==> src/rtl/branch_pkg.sv <==
// Shared types and constants for the branch condition unit: branch kinds,
// ARM condition codes and the bit positions of N, Z, C, V inside flags_q.
package branch_pkg;

    typedef enum logic [1:0] {
        BR_NONE = 2'd0,
        BR_COND = 2'd1,
        BR_CBZ  = 2'd2,
        BR_CBNZ = 2'd3
    } br_type_e;

    typedef enum logic [3:0] {
        COND_EQ = 4'h0,
        COND_NE = 4'h1,
        COND_CS = 4'h2,
        COND_CC = 4'h3,
        COND_MI = 4'h4,
        COND_PL = 4'h5,
        COND_VS = 4'h6,
        COND_VC = 4'h7,
        COND_HI = 4'h8,
        COND_LS = 4'h9,
        COND_GE = 4'hA,
        COND_LT = 4'hB,
        COND_GT = 4'hC,
        COND_LE = 4'hD,
        COND_AL = 4'hE,
        COND_NV = 4'hF
    } cond_e;

    localparam int FLAG_N = 3;
    localparam int FLAG_Z = 2;
    localparam int FLAG_C = 1;
    localparam int FLAG_V = 0;

endpackage

==> src/rtl/cond_eval.sv <==
// Combinational ARM condition-code evaluator: {N,Z,C,V} plus a 4-bit code
// gives taken. Codes come in complementary pairs; bit 0 inverts the base test.
module cond_eval
    import branch_pkg::*;
(
    input  logic [3:0] nzcv,
    input  logic [3:0] cond,
    output logic       taken
);

    logic n, z, c, v;
    logic base;

    always_comb begin
        n    = nzcv[FLAG_N];
        z    = nzcv[FLAG_Z];
        c    = nzcv[FLAG_C];
        v    = nzcv[FLAG_V];
        base = 1'b0;
        case (cond[3:1])
            3'b000:  base = z;
            3'b001:  base = c;
            3'b010:  base = n;
            3'b011:  base = v;
            3'b100:  base = c & ~z;
            3'b101:  base = (n == v);
            3'b110:  base = ~z & (n == v);
            default: base = 1'b1;
        endcase
        // AL and NV (1110/1111) are both unconditional, so no inversion there
        if (cond[0] && (cond[3:1] != 3'b111))
            taken = ~base;
        else
            taken = base;
    end

endmodule

==> src/rtl/branch_cond_unit.sv <==
// EX-stage NZCV flag register with same-cycle flag bypass, registered
// B.cond/CBZ/CBNZ resolution and a saturating taken-branch counter.
module branch_cond_unit
    import branch_pkg::*;
#(
    parameter int CNT_W = 16
) (
    input  logic             clk,
    input  logic             reset,
    input  logic             ex_valid,
    input  logic             ex_set_flags,
    input  logic             ex_flush,
    input  logic             alu_negative,
    input  logic             alu_zero,
    input  logic             alu_carry_out,
    input  logic             alu_overflow,
    input  logic             br_valid,
    input  logic [1:0]       br_type,
    input  logic [3:0]       br_cond,
    input  logic             reg_zero,
    output logic [3:0]       flags_q,
    output logic             br_done,
    output logic             br_taken,
    output logic [CNT_W-1:0] taken_count,
    input  logic             cnt_clear
);

    logic [3:0]       flags_reg;
    logic             br_done_reg;
    logic             br_taken_reg;
    logic [CNT_W-1:0] count_reg;

    logic             flag_write;
    logic [3:0]       alu_flags;
    logic [3:0]       eff_flags;
    logic             accept;
    logic             cond_taken;
    logic             taken_next;
    logic [CNT_W-1:0] count_next;

    assign alu_flags  = {alu_negative, alu_zero, alu_carry_out, alu_overflow};
    assign flag_write = ex_valid & ex_set_flags & ~ex_flush;
    // Bypass lets SUBS -> B.cond in the same cycle see the fresh flags
    assign eff_flags  = flag_write ? alu_flags : flags_reg;
    assign accept     = br_valid & ~ex_flush & (br_type != 2'd0);

    cond_eval u_cond_eval (
        .nzcv  (eff_flags),
        .cond  (br_cond),
        .taken (cond_taken)
    );

    always_comb begin
        taken_next = 1'b0;
        case (br_type_e'(br_type))
            BR_COND: taken_next = cond_taken;
            BR_CBZ:  taken_next = reg_zero;
            BR_CBNZ: taken_next = ~reg_zero;
            default: taken_next = 1'b0;
        endcase
    end

    always_comb begin
        count_next = count_reg;
        if (cnt_clear)
            count_next = '0;
        else if (accept && taken_next && !(&count_reg))
            count_next = count_reg + {{(CNT_W-1){1'b0}}, 1'b1};
    end

    always_ff @(posedge clk or negedge reset) begin
        if (!reset) begin
            flags_reg    <= 4'b0000;
            br_done_reg  <= 1'b0;
            br_taken_reg <= 1'b0;
            count_reg    <= '0;
        end else begin
            if (flag_write)
                flags_reg <= alu_flags;
            br_done_reg  <= accept;
            br_taken_reg <= accept & taken_next;
            count_reg    <= count_next;
        end
    end

    assign flags_q     = flags_reg;
    assign br_done     = br_done_reg;
    assign br_taken    = br_taken_reg;
    assign taken_count = count_reg;

endmodule
==> config.mk <==
export PLATFORM = asap7
export DESIGN_NAME = branch_cond_unit
export DESIGN_NICKNAME = d
export VERILOG_FILES = /design/src/rtl/branch_pkg.sv /design/src/rtl/cond_eval.sv /design/src/rtl/branch_cond_unit.sv
export SDC_FILE = /design/constraint.sdc
export NUM_CORES = 1
export LEC_CHECK = 0
export BUFFER_PORTS_ARGS = -buffer_cell BUFx2_ASAP7_75t_R
export CAP_MARGIN = 30
export CORE_ASPECT_RATIO = 1.2
export CORE_MARGIN = 2.5
export CORE_UTILIZATION = 49
export CORNER = WC
export CTS_CLUSTER_SIZE = 16
export DETAILED_ROUTE_END_ITERATION = 6
export PLACE_DENSITY = 0.77
export SKIP_LAST_GASP = 1
export SYNTH_ARGS = -nofsm -noshare
export SYNTH_HDL_FRONTEND = slang
export SYNTH_SLANG_ARGS = --single-unit
==> constraint.sdc <==
# times in ps, capacitances in fF
create_clock -name clk -period 510 [get_ports clk]
set_input_delay 0 -clock clk [delete_from_list [all_inputs] [get_ports clk]]
set_output_delay 0 -clock clk [all_outputs]
set_load 5 [all_outputs]
==> results.md <==
- Setup repair after global routing could not meet its margin everywhere.
- In this run the power spent charging and discharging nets is 0.0000264 W.
- Entering global routing, the biggest net connects 23 pins.
- TritonCTS built the clock tree.
- The number of buffers and inverters on the critical path is 1.
- The power per standard cell area is roughly 2500 mW/mm².
- The floorplan die area is 138 µm².
- Summed over all nets, the half-perimeter wirelength after detailed placement is about 400 µm.
- The post-route clock period utilization is 0.988.
- The relative contribution of sequential cells to total power is 0.356.
- Setup violations remaining at the end of the flow were counted as 0.
- The worst pin sits at a relative slew slack of 0.532.
- The most used flip-flop cell after synthesis is DFFASRHQNx1_ASAP7_75t_R.
- The clock network power share is 0.291.
- The worst hold path belongs to the class in2async.
- The count of pins over their slew limit was 0.
- The kind of end point of the critical path is a register.
- Among all cell types in the netlist, the one instantiated most often is INVx1_ASAP7_75t_R.
- The pin slew with the least headroom to its limit is 150 ps.
- The upper clock frequency limit is between 1.5 and 2 GHz.
- After synthesis, the most frequently instantiated cells are INVx1_ASAP7_75t_R (32), DFFASRHQNx1_ASAP7_75t_R (22), AND3x1_ASAP7_75t_R (16).
- Row generation in the floorplan step produced 26 rows.
- For this design, the sink count on the clock tree is 22.
- The internal portion of total power is about 0.000049 W.
- The final clock skew is 6.21 ps.
- Dividing the detail-routed wire length by the instance count gives around 1.5 µm.
- The repair_antennas step left the layout with diodes totalling 0.
- The fraction of power consumed by combinational cells is 0.353.
- The core box area is 42.8 µm².
- The final-layout worst hold slack is about 5.6 ps.
- Synthesis produced a netlist whose cell count is around 170.
- The top cell type's share of synthesized area is 0.376.
- The initial utilization of the core area, before any placement, comes to 0.518.
- The number of cells on the critical path is 9.
- The post-route antenna net violation count is 0.
- The mean cell area of the mapped netlist is 0.127 µm².
- Of the total power, the share spent switching nets is 0.351.
- The share of flip-flops with an asynchronous set or reset after synthesis is 1.00.
- The routed design could run at a clock period as short as 504 ps.
- The number of warnings printed during yosys synthesis is 1.
- Clock tree synthesis selected as its root buffer the cell BUFx2_ASAP7_75t_R.
- After clock tree synthesis, the clock-pin slew on the worst setup and hold paths is between 50 and 60 ps.
- Port buffering added 39 buffers.
- In this run the register-to-register setup slack is 6 ps.
- Of all nets on the critical path, the largest fanout is 8.
- The number of buffers created by CTS is 3.
- In the global route stage, overall resource usage came out at 0.0438.
- The synthesis-to-layout area growth is 38.1%.
- The fraction of final layout cells with drive strength greater than 1 is 0.398.
- The register with the most flip-flops in the layout has 16 of them.
- The first detailed-routing pass took 3 iterations.
- CTS built an H-tree with a depth of 1.
- The synthesized netlist contains 28 unique library cells.
- The sequential-to-total area share from yosys stat is 0.376.
- The critical path class is reg2reg.
- Across the run, the number of max-cap violations was 0.
- The placer congestion estimate is 0.510.
- The gate family responsible for the most delay along the worst path is simple AND/OR/NAND/NOR gates.
- The global-route wire length before repair is around 800 µm.
- After detailed routing, the number of vias per cell comes to 5.73.
- By area the synthesized netlist is led by DFFASRHQNx1_ASAP7_75t_R (38%), AND3x1_ASAP7_75t_R (6.3%), INVx1_ASAP7_75t_R (6.3%).
- The total number of nets in the final design is between 200 and 300.
- The floorplan step set the die width to 11.1 µm.
- The startpoint kind of the worst setup timing path is a register.
- The clock reaches the later pin of the worst-skew pair after 70 ps.
- The maximum vdd drop is 0.000824 V.
- The flip-flop and latch count after synthesis is 22.
- The maximum buffer depth of the clock tree is 2.
- The cell type contributing the most total cell area after synthesis is DFFASRHQNx1_ASAP7_75t_R.
- The data required time at the worst endpoint is 555 ps.
- STA puts the critical path data arrival time at 549 ps.
- The top-level I/O count is 40.
- For this block, the initial DRC count from the detailed router was 64.
- The final global-route overflow total is 0.
- The number of cells on the worst reg-to-reg path is 9.
- The run finished with clean final reports.
- The number of design rule violations left after detail routing is 0.
- Summing over every cut layer, the via total after detailed routing is 1869.
- The number of global-route vias before repair is 1814.
- In this run the vertical extent of the chip is about 12 µm.
- In this design, the stage delay of the slowest critical-path cell is between 100 and 150 ps.
- The finished layout holds ~330 standard cells, fillers aside.
- The slowest stage of the critical path is the DFFASRHQNx1_ASAP7_75t_R cell.
- Walking the worst path, the cells encountered are OR4x1 > OR4x1 > NOR3x1 > AND2x2 > AND4x1 > BUFx6f > NOR3x1 > NAND2x1 > AND3x1.
- The leakage component of the power is 339 nW.
- For this block, the routed nets add up to 492 µm of wire.
- The number of endpoints with negative hold slack in the final report is 0.
- The number of placed instances, taps included is roughly 300.
- The cell area that synthesis handed to floorplanning was 22.2 µm².
[stage by stage]
step           TNS (ps)  total power, W  instance area, µm²  setup WS [ps]  utilization
2_1_floorplan      -531       0.0000435                23.1          -52.3            -
3_3_place_gp          0       0.0000515                28.2           4.32        0.659
3_5_place_dp      -10.3       0.0000517                28.2          -3.07        0.659
4_1_cts               0       0.0000745                30.2           6.55        0.706
5_1_grt           -19.8       0.0000782                30.6          -9.97        0.715
6_report              0       0.0000753                30.6           6.25        0.715
[repair_timing]
action	CTS	global route
setup buffers	3	4
pin swaps	1	5
hold buffers	19	2
hold endpoints to repair	31	2
endpoints found under the setup margin	6	11
gates resized for setup	0	2
[power by group through the flow]
stage / Clock, W / Combinational (W) / Sequential [W]
CTS: 0.0000219 / 0.0000257 / 0.0000269
global route: 0.0000231 / 0.0000281 / 0.0000270
detailed placement: 0 / 0.0000240 / 0.0000277
floorplan: 0 / 0.0000156 / 0.0000279
global placement: 0 / 0.0000238 / 0.0000277
finish: 0.0000219 / 0.0000266 / 0.0000268
[worst min-delay path: stages]
cell and delay [ps]:
BUFx2_ASAP7_75t_R 19, BUFx2_ASAP7_75t_R 23, BUFx2_ASAP7_75t_R 22, BUFx2_ASAP7_75t_R 71
[path summary, 6_finish.rpt]
path                                        end             from
worst max-delay path            taken_count[10]   taken_count[0]
worst min-delay path             taken_count[6]            reset
worst min register to register  taken_count[14]  taken_count[14]
max in group asynchronous       taken_count[10]            reset
worst max register to register  taken_count[10]   taken_count[0]
min in group clk                     flags_q[2]         ex_flush
[placed cells by master, fill, tap and decap left out]
cell type / instances
AND2x2_ASAP7_75t_R: 8
AND2x4_ASAP7_75t_R: 1
AND3x1_ASAP7_75t_R: 16
AND4x1_ASAP7_75t_R: 8
AO21x1_ASAP7_75t_R: 14
AO221x1_ASAP7_75t_R: 1
AO31x2_ASAP7_75t_R: 3
AO32x1_ASAP7_75t_R: 2
AOI211x1_ASAP7_75t_R: 2
AOI21x1_ASAP7_75t_R: 1
AOI221x1_ASAP7_75t_R: 1
BUFx2_ASAP7_75t_R: 80
BUFx3_ASAP7_75t_R: 3
BUFx6f_ASAP7_75t_R: 4
BUFx8_ASAP7_75t_R: 1
DFFASRHQNx1_ASAP7_75t_R: 22
INVx1_ASAP7_75t_R: 32
NAND2x1_ASAP7_75t_R: 15
NAND3x1_ASAP7_75t_R: 2
NOR2x1_ASAP7_75t_R: 9
NOR3x1_ASAP7_75t_R: 5
OA211x2_ASAP7_75t_R: 3
OA21x2_ASAP7_75t_R: 3
OR3x1_ASAP7_75t_R: 8
OR3x2_ASAP7_75t_R: 1
OR4x1_ASAP7_75t_R: 4
OR5x1_ASAP7_75t_R: 1
TIEHIx1_ASAP7_75t_R: 22
XNOR2x2_ASAP7_75t_R: 2
[logic make-up (layout without fill, tap and decap cells)]
family | Yosys count | after routing | synth area share
compound gates | 30 | 30 | 0.164
xor+xnor | 2 | 2 | 0.0145
buf+inv | 41 | 120 | 0.101
flops | 22 | 22 | 0.376
other cells | 1 | 22 | 0.00197
simple gates | 78 | 78 | 0.343
[layer usage]
layer  vias up  GRT usage  wire length (µm)
M7           -          0                 0
M1         762          -                 -
M4          29     0.0233                63
M2         953     0.0862               165
M5           0     0.0120                29
M3         125     0.0904               234
M6           0          0                 0
[layout make-up]
cell class              count  area (µm²)
tie cells                  22       0.962
well taps                  52        1.52
multi-input cells         110        11.6
flip-flops and latches     22        8.34
repair buffers             84        6.46
inverters                  32        1.40
fillers                   239        12.2
clock buffers               4       0.394
Power figures use the tool's default switching activity.
